<file path="config.mk">
export PLATFORM = asap7
export DESIGN_NAME = sobel_frame_ctrl
export DESIGN_NICKNAME = d
export VERILOG_FILES = /design/src/rtl/sobel_pkg.sv /design/src/rtl/sobel_drain_timer.sv /design/src/rtl/sobel_frame_ctrl.sv
export SDC_FILE = /design/constraint.sdc
export NUM_CORES = 1
export LEC_CHECK = 0
export BUFFER_PORTS_ARGS = -buffer_cell BUFx4_ASAP7_75t_R
export CAP_MARGIN = 20
export CORE_MARGIN = 0.5
export CORE_UTILIZATION = 40
export CORNER = TC
export CTS_BUF_LIST = BUFx16f_ASAP7_75t_R
export CTS_CLUSTER_DIAMETER = 40
export CTS_CLUSTER_SIZE = 10
export DETAILED_ROUTE_END_ITERATION = 6
export GPL_TIMING_DRIVEN = 0
export HOLD_SLACK_MARGIN = 15.0
export PLACE_DENSITY = 0.74
export SLEW_MARGIN = 20
export SYNTH_ARGS = -nofsm -noshare
export SYNTH_HDL_FRONTEND = slang
export SYNTH_SLANG_ARGS = --single-unit
export TNS_END_PERCENT = 20
</file>
<file path="constraint.sdc">
# times in ps, capacitances in fF
create_clock -name sys_clk -period 380 [get_ports sys_clk]
set_clock_uncertainty 15 [all_clocks]
set_input_delay 38 -clock sys_clk [delete_from_list [all_inputs] [get_ports sys_clk]]
set_output_delay 38 -clock sys_clk [all_outputs]
set_load 1 [all_outputs]
</file>
<file path="src/rtl/sobel_pkg.sv">
// rtl/sobel_pkg.sv - shared state encoding and pixel constants for the Sobel frame path
package sobel_pkg;

    typedef enum logic [1:0] {
        ST_IDLE  = 2'd0,
        ST_LOAD  = 2'd1,
        ST_DRAIN = 2'd2,
        ST_DONE  = 2'd3
    } sobel_state_t;

    localparam logic [7:0] BLACK = 8'h00;
    localparam logic [7:0] WHITE = 8'hFF;

    localparam int DEF_ROW    = 180;
    localparam int DEF_COLUMN = 180;

endpackage

</file>
<file path="src/rtl/sobel_drain_timer.sv">
// rtl/sobel_drain_timer.sv - load/clear/increment counter with terminal-count flag
//
// Ports:
//   clk, rst   clock, synchronous active-high reset
//   clear      force count to 0 (highest priority)
//   load       load count from load_val
//   load_val   value for load
//   inc        increment count, saturating at LIMIT
//   tc         count is LIMIT-1: the next increment reaches LIMIT
module sobel_drain_timer #(
    parameter int LIMIT = 4096,
    parameter int W     = $clog2(LIMIT + 1)
) (
    input  logic         clk,
    input  logic         rst,
    input  logic         clear,
    input  logic         load,
    input  logic [W-1:0] load_val,
    input  logic         inc,
    output logic         tc
);

    logic [W-1:0] cnt_q, cnt_d;

    always_comb begin
        cnt_d = cnt_q;
        if (clear) begin
            cnt_d = '0;
        end else if (load) begin
            cnt_d = load_val;
        end else if (inc && (cnt_q != W'(LIMIT))) begin
            cnt_d = cnt_q + 1'b1;
        end
    end

    always_ff @(posedge clk) begin
        if (rst) begin
            cnt_q <= '0;
        end else begin
            cnt_q <= cnt_d;
        end
    end

    assign tc = (cnt_q == W'(LIMIT - 1));

endmodule

</file>
<file path="src/rtl/sobel_frame_ctrl.sv">
// rtl/sobel_frame_ctrl.sv - frame sequencer gating pixels into the Sobel engine and counting results
//
// Ports:
//   sys_clk, sys_rst               clock, synchronous active-high reset
//   start                          1-cycle pulse, starts a frame from IDLE/DONE
//   pix_in, pix_valid              incoming gray pixel stream
//   sobel_data_in, sobel_in_flag   pixel forwarded to the Sobel engine (1-cycle latency)
//   sobel_data_out, sobel_out_flag result from the Sobel engine
//   res_data, res_valid            registered result forwarded downstream
//   busy                           frame in LOAD or DRAIN
//   frame_done                     1-cycle pulse on successful frame end
//   err_timeout                    sticky drain timeout flag
//   in_cnt, out_cnt                pixels forwarded / results received this frame
//   edge_cnt                       white results this frame (only with SOBEL_CTRL_STATS_EN)
module sobel_frame_ctrl
    import sobel_pkg::*;
#(
    parameter int ROW           = DEF_ROW,
    parameter int COLUMN        = DEF_COLUMN,
    parameter int OUT_PIXELS    = (ROW - 2) * (COLUMN - 2),
    parameter int DRAIN_TIMEOUT = 4096,
    parameter int CNT_W         = 15
) (
    input  logic             sys_clk,
    input  logic             sys_rst,
    input  logic             start,
    input  logic [7:0]       pix_in,
    input  logic             pix_valid,
    output logic [7:0]       sobel_data_in,
    output logic             sobel_in_flag,
    input  logic [7:0]       sobel_data_out,
    input  logic             sobel_out_flag,
    output logic [7:0]       res_data,
    output logic             res_valid,
    output logic             busy,
    output logic             frame_done,
    output logic             err_timeout,
    output logic [CNT_W-1:0] in_cnt,
`ifdef SOBEL_CTRL_STATS_EN
    output logic [CNT_W-1:0] out_cnt,
    output logic [CNT_W-1:0] edge_cnt
`else
    output logic [CNT_W-1:0] out_cnt
`endif
);

    localparam logic [CNT_W-1:0] FRAME_LAST = CNT_W'(ROW * COLUMN - 1);
    localparam logic [CNT_W-1:0] OUT_FULL   = CNT_W'(OUT_PIXELS);

    sobel_state_t     state_q, state_d;
    logic [CNT_W-1:0] in_cnt_q, in_cnt_d, out_cnt_q, out_cnt_d;
    logic [7:0]       data_in_q, data_in_d, res_data_q, res_data_d;
    logic             in_flag_q, in_flag_d, res_valid_q, res_valid_d;
    logic             frame_done_q, frame_done_d, err_q, err_d;
    logic             timer_clear, timer_inc, timer_tc, accept_res;
`ifdef SOBEL_CTRL_STATS_EN
    logic [CNT_W-1:0] edge_cnt_q, edge_cnt_d;
`endif

    sobel_drain_timer #(.LIMIT(DRAIN_TIMEOUT)) u_drain_timer (
        .clk      (sys_clk),
        .rst      (sys_rst),
        .clear    (timer_clear),
        .load     (1'b0),
        .load_val ('0),
        .inc      (timer_inc),
        .tc       (timer_tc)
    );

    always_comb begin
        state_d      = state_q;
        in_cnt_d     = in_cnt_q;
        out_cnt_d    = out_cnt_q;
        data_in_d    = data_in_q;
        res_data_d   = res_data_q;
        err_d        = err_q;
        in_flag_d    = 1'b0;
        res_valid_d  = 1'b0;
        frame_done_d = 1'b0;
        timer_clear  = 1'b1;
        timer_inc    = 1'b0;
`ifdef SOBEL_CTRL_STATS_EN
        edge_cnt_d   = edge_cnt_q;
`endif

        // Result path runs independently of pixel forwarding so both can
        // be serviced in the same cycle.
        accept_res = ((state_q == ST_LOAD) || (state_q == ST_DRAIN)) && sobel_out_flag;
        if (accept_res) begin
            res_valid_d = 1'b1;
            res_data_d  = sobel_data_out;
            if (out_cnt_q != OUT_FULL) begin
                out_cnt_d = out_cnt_q + 1'b1;
            end
`ifdef SOBEL_CTRL_STATS_EN
            if (sobel_data_out == WHITE) begin
                edge_cnt_d = edge_cnt_q + 1'b1;
            end
`endif
        end

        case (state_q)
            ST_IDLE, ST_DONE: begin
                if (start) begin
                    state_d   = ST_LOAD;
                    in_cnt_d  = '0;
                    out_cnt_d = '0;
                    err_d     = 1'b0;
`ifdef SOBEL_CTRL_STATS_EN
                    edge_cnt_d = '0;
`endif
                end
            end
            ST_LOAD: begin
                if (pix_valid) begin
                    in_flag_d = 1'b1;
                    data_in_d = pix_in;
                    in_cnt_d  = in_cnt_q + 1'b1;
                    if (in_cnt_q == FRAME_LAST) begin
                        state_d = ST_DRAIN;
                    end
                end
            end
            ST_DRAIN: begin
                timer_clear = sobel_out_flag;
                timer_inc   = !sobel_out_flag;
                // Completion uses the post-increment count so frame_done
                // lines up with the last res_valid.
                if (out_cnt_d == OUT_FULL) begin
                    state_d      = ST_DONE;
                    frame_done_d = 1'b1;
                end else if (timer_inc && timer_tc) begin
                    state_d = ST_DONE;
                    err_d   = 1'b1;
                end
            end
            default: state_d = ST_IDLE;
        endcase
    end

    always_ff @(posedge sys_clk) begin
        if (sys_rst) begin
            state_q      <= ST_IDLE;
            in_cnt_q     <= '0;
            out_cnt_q    <= '0;
            data_in_q    <= BLACK;
            res_data_q   <= BLACK;
            in_flag_q    <= 1'b0;
            res_valid_q  <= 1'b0;
            frame_done_q <= 1'b0;
            err_q        <= 1'b0;
`ifdef SOBEL_CTRL_STATS_EN
            edge_cnt_q   <= '0;
`endif
        end else begin
            state_q      <= state_d;
            in_cnt_q     <= in_cnt_d;
            out_cnt_q    <= out_cnt_d;
            data_in_q    <= data_in_d;
            res_data_q   <= res_data_d;
            in_flag_q    <= in_flag_d;
            res_valid_q  <= res_valid_d;
            frame_done_q <= frame_done_d;
            err_q        <= err_d;
`ifdef SOBEL_CTRL_STATS_EN
            edge_cnt_q   <= edge_cnt_d;
`endif
        end
    end

    assign sobel_data_in = data_in_q;
    assign sobel_in_flag = in_flag_q;
    assign res_data      = res_data_q;
    assign res_valid     = res_valid_q;
    assign busy          = (state_q == ST_LOAD) || (state_q == ST_DRAIN);
    assign frame_done    = frame_done_q;
    assign err_timeout   = err_q;
    assign in_cnt        = in_cnt_q;
    assign out_cnt       = out_cnt_q;
`ifdef SOBEL_CTRL_STATS_EN
    assign edge_cnt      = edge_cnt_q;
`endif

endmodule

</file>
Yosys cells after proc, flatten, opt, wreduce, memory -nomap -nowiden --
Index checks and enable logic that the tools add are counted.
Word-level totals: flip-flop bits (word level) 65, input port bits 21, output and inout port bits 51, logic and storage cells 67
Operators by class: add/sub/neg operators 3, eq/ne operators 14, multiplexer cells 22, bitwise operators 2, reductions and logical operators 16
Operators with widths (number):
- 15-bit 2-to-1 mux | 6
- 15-bit by 1-bit adder with 15-bit output, second input constant | 2
- 15-bit equality test, second input constant | 2
- 15-bit case mux with 2 select lines | 1
- 15-bit != test, second input constant | 1
- 13-bit by 1-bit adder with 13-bit output, second input constant | 1
- 13-bit by 12-bit equality test with 1-bit output, second input constant | 1
- 13-bit != test, second input constant | 1
- 2-bit 2-to-1 mux | 5
- 1-bit 2-to-1 mux | 8
- 4-bit AND reduction | 2
- 2-bit OR reduction | 4
- 2-bit != test, second input constant | 3
- 2-bit case mux with 3 select lines | 1
- 2-bit equality test, second input constant | 2
- 2-bit by 1-bit != test with 1-bit output, second input constant | 2
- 2-bit nonzero test | 2
- 1-bit logical AND | 3
- 3-bit by 1-bit != test with 1-bit output, second input constant | 1
- 3-bit AND reduction | 1
- 2-bit by 1-bit equality test with 1-bit output, second input constant | 1
- 2-bit zero test | 1
- 1-bit NOT | 2
- 1-bit case mux with 2 select lines | 1
- other kinds (3) | 3

Longest topological paths before layout --
Gate-level depths: netlist (run 1).
depth in word-level cells 7, gate-level depth with buffers 9, gate-level depth less buffers 8

Hierarchy --
A second synthesis (run 1) with hierarchy kept.
Second synthesis, totals: cell total of the unflattened synthesis 401, area total of the unflattened synthesis 49.485 um^2
By module, submodules not included:
- sobel_frame_ctrl | instances 1, cells each 309, area an instance 37.471 um^2, sequential area each 15.163 um^2
- sobel_drain_timer | instances 1, cells each 92, area an instance 12.014 um^2, sequential area each 3.791 um^2

Worst setup path before layout (run 1) --
No wires, ideal clock.
path kind register to register, start reg out_cnt_q[3], in the netlist out_cnt[3], end reg state_q[0], setup time 20.1 ps, arrival 340.7 ps, required time 344.9 ps, slack 4.2 ps, stages on the path, launching flop included 9, path buffers 1, clock period less this slack 375.8 ps, cell sequence DFFHQNx1 -> OR4x1 -> OR4x1 -> BUFx6f -> OR3x1 -> XNOR2x2 -> AND4x1 -> AND5x1 -> OA211x2
Between the ends: longest elaborated chain between the ends 6, elaborated cells on any way between the ends 9, classes of those cells add/sub (1); eq/ne (3); mux (4); reduce/logical (1)
RTL lines:
- from (decl) | RTL line sobel_frame_ctrl.sv:51 | logic [CNT_W-1:0] in_cnt_q, in_cnt_d, out_cnt_q, out_cnt_d;
- from (signal assigned) | RTL line sobel_frame_ctrl.sv:158 | out_cnt_q <= out_cnt_d;
- 15-bit by 1-bit adder with 15-bit output or 15-bit != test (tied branches) | RTL line sobel_frame_ctrl.sv:93, sobel_frame_ctrl.sv:92
- 15-bit 2-to-1 mux | RTL line sobel_frame_ctrl.sv:92 | if (out_cnt_q != OUT_FULL) begin
- 15-bit 2-to-1 mux * | RTL line sobel_frame_ctrl.sv:89 | if (accept_res) begin
- 15-bit equality test * | RTL line sobel_frame_ctrl.sv:129 | if (out_cnt_d == OUT_FULL) begin
- 3-bit by 1-bit != test with 1-bit output (no source line) or 2-bit 2-to-1 mux (tied branches)
- 4-bit AND reduction (no source line) or 2-bit case mux with 3 select lines (tied branches)
- to (signal assigned) | RTL line sobel_frame_ctrl.sv:156 | state_q <= state_d;
- to (decl) | RTL line sobel_frame_ctrl.sv:50 | sobel_state_t state_q, state_d;
Mark *: on every way between the ends. The rest lies on a longest branch, timed or not. A chain may end at the register's enable or synchronous reset.

Worst setup path in the final report (run 1) --
Same ends and word-level chain as after synthesis.

==> results.py, run 1 <==
metrics = {
    "die": {
        "die_w_microns": 11.6,
        "fp.coreArea_sq_um": 111,
        "fp-row-count": 39,
        "start_util_pct": 40.5,
        "io_pins": 72,
        "die-area_sq_um": 134,
        "die_h_microns": 11.6,
    },
    "grt": {
        "grt_start_max_net_pins": 12,
        "grt-ovfl-total": 0,
        "grtUsagem2_pct": 19.2,
        "use_m4_pct": 3.64,
        "grt_pass1_wl_microns": 1460,
        "grt_usage_pct": 8.31,
        "gr-max-usage-layer": "M2",
        "first_global_vias": 3316,
        "gr-usage-m3_pct": 15.3,
    },
    "placement": {
        "placed_area_sq_um": 54.3,
        "gp_congestion": 0.519,
        "post-dp-hpwl_microns": 642,
        "pre_cts_ws_ps": -14.9,
        "numPortBuffers": 70,
    },
    "yosys": {
        "synthXorXnorAreaFrac_pct": 5.42,
        "synth-adder-area-share_pct": 0,
        "synth_area_sq_um": 44.9,
        "yosysWarnings": 1,
        "synth_compound_area_share_pct": 14.2,
        "yosys.area_share.simple_pct": 29.2,
        "synth_comb_area_leader": "simple AND/OR/NAND/NOR gates",
        "synth_seq_cells": 65,
        "ys_seq_area_share_pct": 42.2,
        "syn_nets": 380,
        "syn_area_per_cell_sq_um": 0.125,
        "synth.distinct_cells": 24,
        "synth_cells": 359,
    },
    "sta": {
        "setup_violations": 0,
        "worstMarginPinSlew_ps": 63.7,
        "slew_violations": 0,
        "max_slew_margin_pct": 80.1,
        "rsz0062_at_grt": "no",
        "min_period_ps": 370,
        "layout_worst_path_cycle_share_pct": 97.4,
        "finalWorstSetupSlack_ps": 9.99,
        "fmax_ghz": 2.70,
        "setup-tns-final_ps": 0,
        "hold_violations": 0,
    },
    "run_status": {
        "outcome": "complete, no violations",
    },
    "drt": {
        "vias_per_cell": 6.30,
        "dr.pass1.iters": 3,
        "drc_errors": 0,
        "drtIter0Drc": 66,
        "wl_per_cell_microns": 1.62,
        "vias": 3392,
        "ant_nets": 0,
        "routed_wl_microns": 872,
    },
    "clocking": {
        "cts_inserted_buffers": 9,
        "numClockSinks": 65,
        "path_clk_slew_ps": 10,
        "clk_latency_ps": 48,
        "cts_root_buf": "BUFx16f",
        "clockBufferDepth": 2,
        "cts_tree": "done",
        "htreeDepth": 3,
    },
    "worst_setup_path": {
        "r2r-start": "out_cnt[3]$_SDFF_PP0_",
        "end_kind": "register",
        "worstSetupStartpointType": "register",
        "r2r_setup_slack_ps": 10,
        "crit_end": "state_q[0]$_SDFFE_PP0P_",
        "required_ps": 398,
        "reg2regPathDepth": 8,
        "r2r_end": "state_q[0]$_SDFFE_PP0P_",
        "crit_fanout": 7,
        "crit_arrival_ps": 388,
        "crit_type": "register to register",
        "setup.worst_path.start": "out_cnt[3]$_SDFF_PP0_",
    },
    "power_and_ir_drop": {
        "seqPwrFrac_pct": 37.7,
        "switching_power_mw": 0.126,
        "p_sw_share_pct": 21.8,
        "leakage_nw": 63.6,
        "ir_drop_mv": 5.20,
        "power_frac_clock_pct": 50.9,
        "power_mw": 0.579,
        "powerDensity_nw_per_um2": 9740,
        "pwr-share-comb_pct": 11.4,
        "p_int_mw": 0.453,
    },
    "finish": {
        "area_delta_synth_final_pct": 32.4,
        "drive_gt1_share_pct": 42.4,
        "nets": 476,
        "diodes": 0,
        "utilization_pct": 53.6,
        "fin_area_sq_um": 59.5,
    },
    "flow_run": {
        "drv_cap": 0,
    },
    "hold_path": {
        "worstHoldPathType": "primary input to register",
    },
}
[power by group through the flow]
stage / Clock, mW / Sequential, mW / Combinational (mW)
final: 0.295 / 0.218 / 0.0660
after detailed placement: 0 / 0.223 / 0.0627
after global routing: 0.305 / 0.218 / 0.0690
after global placement: 0 / 0.223 / 0.0622
after CTS: 0.298 / 0.218 / 0.0644
after floorplan: 0 / 0.223 / 0.0412
[stage by stage]
step           std cells  hold WS [ps]
2_1_floorplan        359          42.4
6_report             538          16.9
4_1_cts              531          15.0
3_5_place_dp         507          52.3
3_3_place_gp         507          52.3
5_1_grt              538          15.7
[critical path: stages, from the launching register on]
cell	delay, ps
DFFHQNx2	59
OR4x1	39
OR4x1	42
BUFx6f	22
OR3x1	34
XNOR2x2	32
AND4x1	35
AND5x1	44
OA211x2	30
[registers in the layout, summed over array words and instances (netlist names), 2 cells and up]
| signal | cells |
|---|---|
| in_cnt | 15 |
| out_cnt | 15 |
| res_data | 8 |
| sobel_data_in | 8 |
| state_q | 2 |
| u_drain_timer.cnt_q | 13 |
[worst min path at each step]
stage | from | to | slack [ps] | cells past startpoint
detailed placement | sys_rst | in_cnt[9]$_SDFFE_PP0P_ | 52 | 2
global placement | sys_rst | in_cnt[9]$_SDFFE_PP0P_ | 52 | 2
global route | sobel_data_out[6] | res_data[6]$_SDFFE_PP0P_ | 16 | 2
finish | sobel_data_out[6] | res_data[6]$_SDFFE_PP0P_ | 17 | 2
floorplan | sobel_data_out[0] | res_data[0]$_SDFFE_PP0P_ | 42 | 1
CTS | sobel_data_out[6] | res_data[6]$_SDFFE_PP0P_ | 15 | 2
[final cells by class]
cell class / count / area (sq um)
buffer: 15 / 1.31
clock buffer: 11 / 3.53
clock inverter: 5 / 0.306
fill: 548 / 51.4
inverter: 62 / 2.71
multi-input combinational: 217 / 21.9
sequential: 65 / 19.0
tap: 78 / 2.27
timing repair buffer: 85 / 8.41
[metal layers]
metal | vias to the layer above | wire length [microns]
M5 | 0 | 22
M3 | 163 | 401
M4 | 30 | 85
M2 | 1805 | 363
M7 | - | 0
M6 | 0 | 0
M1 | 1394 | -
[cells in the final DEF, fill, tap and decap left out, drive strengths merged, types with 5 or more instances in the layout]
master	synthesis	routed
OR4	14	14
OA211	26	26
NAND2	18	18
OR2	17	17
BUF	15	111
AND3	24	24
OAI21	9	9
OR3	26	26
DFFHQN	65	65
XNOR2	13	13
NOR2	12	12
AO21	13	13
INV	62	67
AND2	17	17
OR5	5	5
AND4	9	9
[synth_stat cells (all sizes together)]
library cell  number  area (sq um)
AND2              17          1.49
XOR2               2         0.321
OR4               14          1.43
XNOR2             13          2.11
BUF               15          1.31
OAI22              1         0.146
AND3              24          2.10
NOR2              12          1.05
OR5                5         0.583
AO22               1         0.131
INV               62          2.71
OR3               26          2.27
AND4               9         0.919
AO21              13          1.14
OA211             26          3.03
OAI21              9          1.05
AND5               2         0.233
OR2               17          1.49
OA21               4         0.408
DFFHQN            65          19.0
AOI21              4         0.467
NAND2             18          1.57
[cell families (layout without fill, tap and decap cells)]
kind of cell,after synthesis,in the layout
flops,65,65
xor+xnor,15,15
buf+inv,77,178
simple gates,144,144
compound gates,58,58
[repair_timing]
| action | CTS | global route |
|---|---|---|
| setup endpoints to repair | 1 | 1 |
| hold endpoints to repair | 4 | 0 |
| hold buffers | 3 | 0 |
| setup buffers | 5 | 7 |
| pin swaps | 0 | 1 |
| resized for setup | 2 | 0 |
Note: power is estimated with default switching activity, not from simulation.
==> inputs of run 2 (changes only) <==
- CELL_PAD_IN_SITES_DETAIL_PLACEMENT: unset -> 0
- CELL_PAD_IN_SITES_GLOBAL_PLACEMENT: unset -> 1
- CORE_UTILIZATION: 40 -> 39
- PLACE_DENSITY: 0.74 -> 0.87
==> run 2 against run 1 <==
  * Sequential cell count did not move
  * Final area rose by 0.51%
  * Die area rose by 2.3%
  * Clock power rose by 3%
  * Via count rose by 2.6%
  * Largest power group unchanged
  * Core utilization fell by 0.54 points
  * Wire length rose by 0.80%
  * First-iteration DRC count rose by 11%
  * Fmax fell by 1.2%
  * Critical path depth did not move
  * Global-route usage fell by 0.35 points
==> results.py, run 2 (synthesis gave the netlist of run 1 again) <==
metrics = {
    "clocking": {
        "clockBufferDepth": 2,
        "cts_inserted_buffers": 9,
        "cts_root_buf": "BUFx16f",
        "numClockSinks": 65,
        "htreeDepth": 3,
        "cts_tree": "done",
        "clk_latency_ps": 48,
        "path_clk_slew_ps": 11,
    },
    "power_and_ir_drop": {
        "power_frac_clock_pct": 51.5,
        "p_int_mw": 0.455,
        "p_sw_share_pct": 22.5,
        "powerDensity_nw_per_um2": 9830,
        "pwr-share-comb_pct": 11.3,
        "leakage_nw": 64.1,
        "seqPwrFrac_pct": 37.2,
        "power_mw": 0.588,
        "switching_power_mw": 0.132,
        "ir_drop_mv": 4.11,
    },
    "grt": {
        "grt_usage_pct": 7.96,
        "first_global_vias": 3133,
        "grt_start_max_net_pins": 13,
        "grt-ovfl-total": 0,
        "grt_pass1_wl_microns": 1420,
    },
    "drt": {
        "vias_per_cell": 6.43,
        "drtIter0Drc": 73,
        "vias": 3480,
        "dr.pass1.iters": 2,
        "drc_errors": 0,
        "ant_nets": 0,
        "routed_wl_microns": 879,
        "wl_per_cell_microns": 1.62,
    },
    "finish": {
        "diodes": 0,
        "utilization_pct": 53.1,
        "fill_cells": 610,
        "fin_area_sq_um": 59.8,
        "final_common_cell": "BUFx4",
        "final_cells": 541,
        "drive_gt1_share_pct": 42.3,
        "area_delta_synth_final_pct": 33.1,
        "layout_common_cells": "BUFx4 (70), DFFHQNx1 (64), INVx1 (63)",
        "nets": 479,
    },
    "worst_setup_path": {
        "crit_arrival_ps": 391,
        "required_ps": 397,
        "crit_type": "register to register",
        "crit_fanout": 10,
        "end_kind": "register",
        "worstSetupStartpointType": "register",
    },
    "sta": {
        "whs_ps": 16.6,
        "finalWorstSetupSlack_ps": 5.53,
        "setup_violations": 0,
        "slew_violations": 0,
        "hold_violations": 0,
        "setup-tns-final_ps": 0,
        "fmax_ghz": 2.67,
        "max_slew_margin_pct": 79.8,
        "layout_worst_path_cycle_share_pct": 98.5,
        "worstMarginPinSlew_ps": 64.6,
        "min_period_ps": 374,
    },
    "placement": {
        "placed_area_sq_um": 54.3,
        "gp_congestion": 0.514,
        "numPortBuffers": 70,
        "pre_cts_ws_ps": -13.8,
        "place_inst": 507,
        "post-dp-hpwl_microns": 645,
    },
    "die": {
        "die_h_microns": 11.7,
        "fp.coreArea_sq_um": 113,
        "fp-row-count": 39,
        "die_w_microns": 11.7,
        "io_pins": 72,
        "start_util_pct": 39.9,
        "die-area_sq_um": 138,
    },
    "flow_run": {
        "drv_cap": 0,
    },
    "hold_path": {
        "worstHoldPathType": "primary input to register",
    },
    "run_status": {
        "outcome": "complete, no violations",
    },
}
[run 2: final timing paths]
path	start	depth (start not counted)	slack (ps)	endpoint
worst max-delay path	out_cnt[5]$_SDFF_PP0_	8	6	state_q[0]$_SDFFE_PP0P_
worst min-delay path	sobel_data_out[1]	2	17	res_data[1]$_SDFFE_PP0P_
worst max register to register	out_cnt[5]$_SDFF_PP0_	8	6	state_q[0]$_SDFFE_PP0P_
worst min register to register	u_drain_timer.cnt_q[3]$_SDFFE_PP0P_	2	55	u_drain_timer.cnt_q[3]$_SDFFE_PP0P_
[run 2: layout make-up]
class	count	area, sq um	area share (%)
sequential	65	19.0	31.7
clock inverter	5	0.394	0.659
inverter	62	2.71	4.54
clock buffer	11	3.53	5.90
timing repair buffer	88	8.65	14.5
tap	78	2.27	3.80
multi-input combinational	217	21.9	36.7
buffer	15	1.31	2.20
[run 2: worst max-delay path, cell delays in order, from the launching register on]
cell	delay [ps]
DFFHQNx2	60
OR4x1	41
OR4x1	42
BUFx6f	23
OR3x1	35
XNOR2x2	33
AND4x1	35
AND5x1	44
OA211x2	30
[run 2: repair_timing]
action / CTS / global route
hold endpoints to repair: 2 / 4
setup buffers: 4 / 9
hold buffers: 1 / 4
endpoints found under the setup margin: 1 / 1
pin swaps: 1 / 1
resized for setup: 1 / 0
[run 2: power groups by stage]
stage	Sequential [mW]	Combinational [mW]	Clock, mW
after CTS	0.219	0.0644	0.305
after global placement	0.223	0.0626	0
after global routing	0.218	0.0697	0.312
after floorplan	0.223	0.0412	0
after detailed placement	0.223	0.0629	0
final	0.218	0.0665	0.303
[run 2: routing by layer]
metal,track usage [%],up-vias,wire [microns]
M2,19.0,1845,371
M7,0,-,0
M3,14.8,199,404
M4,3.33,35,84
M5,2.04,0,19
M6,0,0,0
M1,-,1401,-
==> inputs of run 3 (changes only) <==
- CORE_UTILIZATION: 39 -> 40
- PLACE_DENSITY: 0.87 -> unset
- PLACE_DENSITY_LB_ADDON: unset -> 0.1
- SETUP_SLACK_MARGIN: unset -> 10.0
- clock period: 380 -> 470 ps (I/O delays scaled with it)
==> run 3 against run 2 <==
  * Fmax shrank 4.8%
  * Largest cell class unchanged
  * Via count shrank 7.2%
  * Sequential cell count is the same
  * Core utilization shrank 0.80 points
  * Global-route usage grew 0.20 points
  * Highest routed layer unchanged
  * Register-to-register slack gained 71 ps
  * Count of clock-buffer cells in the layout shrank 1
  * Critical path type unchanged
  * Critical path depth is the same
  * Clock power shrank 26%
  * Sequential power shrank 19%
==> results.py, run 3 (synthesis gave the netlist of run 1 again) <==
metrics = {
    "finish": {
        "drive_gt1_share_pct": 39.9,
        "layout_common_cells": "BUFx4 (70), DFFHQNx1 (65), INVx1 (63)",
        "nets": 462,
        "area_delta_synth_final_pct": 29.1,
        "diodes": 0,
        "fin_area_sq_um": 58.0,
        "final_common_cell": "BUFx4",
    },
    "clocking": {
        "numClockSinks": 65,
        "clk_latency_ps": 47,
        "clockBufferDepth": 2,
        "cts_inserted_buffers": 9,
        "cts_root_buf": "BUFx16f",
        "cts_tree": "done",
        "htreeDepth": 3,
        "path_clk_slew_ps": 11,
        "cts_resized": 0,
    },
    "grt": {
        "grt_pass1_wl_microns": 1420,
        "first_global_vias": 3157,
        "grt_usage_pct": 8.16,
        "grt-ovfl-total": 0,
        "grt_start_max_net_pins": 12,
    },
    "die": {
        "fp.coreArea_sq_um": 111,
        "die-area_sq_um": 134,
        "start_util_pct": 40.5,
        "fp-row-count": 39,
        "io_pins": 72,
        "die_h_microns": 11.6,
        "die_w_microns": 11.6,
    },
    "sta": {
        "setup_violations": 0,
        "setup-tns-final_ps": 0,
        "rsz0062_at_grt": "no",
        "fmax_ghz": 2.54,
        "layout_worst_path_cycle_share_pct": 83.7,
        "min_period_ps": 393,
        "slew_violations": 0,
        "hold_violations": 0,
        "finalWorstSetupSlack_ps": 76.7,
        "worstMarginPinSlew_ps": 62.5,
        "max_slew_margin_pct": 80.5,
    },
    "drt": {
        "ant_nets": 0,
        "drtIter0Drc": 78,
        "drc_errors": 0,
        "vias": 3231,
        "vias_per_cell": 6.17,
        "wl_per_cell_microns": 1.64,
        "dr.pass1.iters": 3,
        "routed_wl_microns": 860,
    },
    "placement": {
        "post-dp-hpwl_microns": 647,
        "numPortBuffers": 70,
        "gp_congestion": 0.536,
        "placed_area_sq_um": 54.3,
        "pre_cts_ws_ps": 76.7,
    },
    "power_and_ir_drop": {
        "ir_drop_mv": 3.14,
        "leakage_nw": 60.6,
        "powerDensity_nw_per_um2": 7790,
    },
    "worst_setup_path": {
        "crit_type": "register to register",
        "critical-path-top-delay-family": "simple AND/OR/NAND/NOR gates",
        "worstSetupStartpointType": "register",
        "end_kind": "register",
        "cp_slowest_cell": "DFFHQNx1",
        "cp_cell_sequence": "OR4x1 > OR4x1 > BUFx6f > OR3x1 > XNOR2x2 > AND4x1 > AND5x1 > OA211x2",
        "crit_arrival_ps": 411,
        "slowest_delay_ps": 71,
        "path_buf_inv": 1,
        "crit_fanout": 10,
        "required_ps": 488,
        "path_common_cell": "OR4x1",
    },
    "run_status": {
        "outcome": "complete, no violations",
    },
    "flow_run": {
        "drv_cap": 0,
    },
    "hold_path": {
        "worstHoldPathType": "primary input to register",
    },
}
run 3: changes by cell type in the layout (fill, tap and decap cells not counted):
cell / delta
BUFx16f: -1
BUFx2: -4
BUFx3: -13
DFFHQNx1: +1
DFFHQNx2: -1
INVx2: +3
INVx5: -2
run 3: final cells by class:
type	count	area (sq um)
tap	78	2.27
inverter	62	2.71
clock inverter	6	0.365
buffer	15	1.31
timing repair buffer	71	7.22
sequential	65	19.0
multi-input combinational	217	21.9
clock buffer	10	3.21
fill	652	52.9
run 3: path summary, 6_finish.rpt:
| kind | slack, ps | cells past startpoint | to | startpoint |
|---|---|---|---|---|
| min | 26 | 2 | res_data[4]$_SDFFE_PP0P_ | sobel_data_out[4] |
| max | 77 | 8 | state_q[0]$_SDFFE_PP0P_ | out_cnt[5]$_SDFF_PP0_ |
| min reg2reg | 55 | 2 | u_drain_timer.cnt_q[3]$_SDFFE_PP0P_ | u_drain_timer.cnt_q[3]$_SDFFE_PP0P_ |
| max reg2reg | 77 | 8 | state_q[0]$_SDFFE_PP0P_ | out_cnt[5]$_SDFF_PP0_ |
run 3: timing repair:
action / in CTS / in global routing
endpoints found under the hold margin: 2 / 0
setup buffers: 0 / 0
hold buffers: 1 / 0
run 3: power by group:
part	total, mW	internal, mW	leakage (nW)	switching [mW]
registers	0.177	0.174	14.3	0.00251
clock network	0.224	0.149	5.45	0.0752
logic	0.0508	0.0276	40.8	0.0231
total	0.452	0.351	60.6	0.101
run 3: through the flow:
stage               hold WS [ps]  total power, mW  util, %  cells
floorplan                   50.2            0.214        -    359
global placement            54.3            0.232     49.0    507
detailed placement          54.3            0.232     49.0    507
CTS                         26.0            0.454     52.3    524
global route                24.6            0.463     52.3    524
finish                      25.9            0.452     52.3    524
run 3: per-layer routing:
layer	routed length (microns)	up-vias	global-route usage, %
M7	0	-	0
M6	0	0	0
M5	37	0	3.67
M4	55	56	2.67
M3	394	124	15.1
M2	372	1685	18.9
M1	-	1366	-
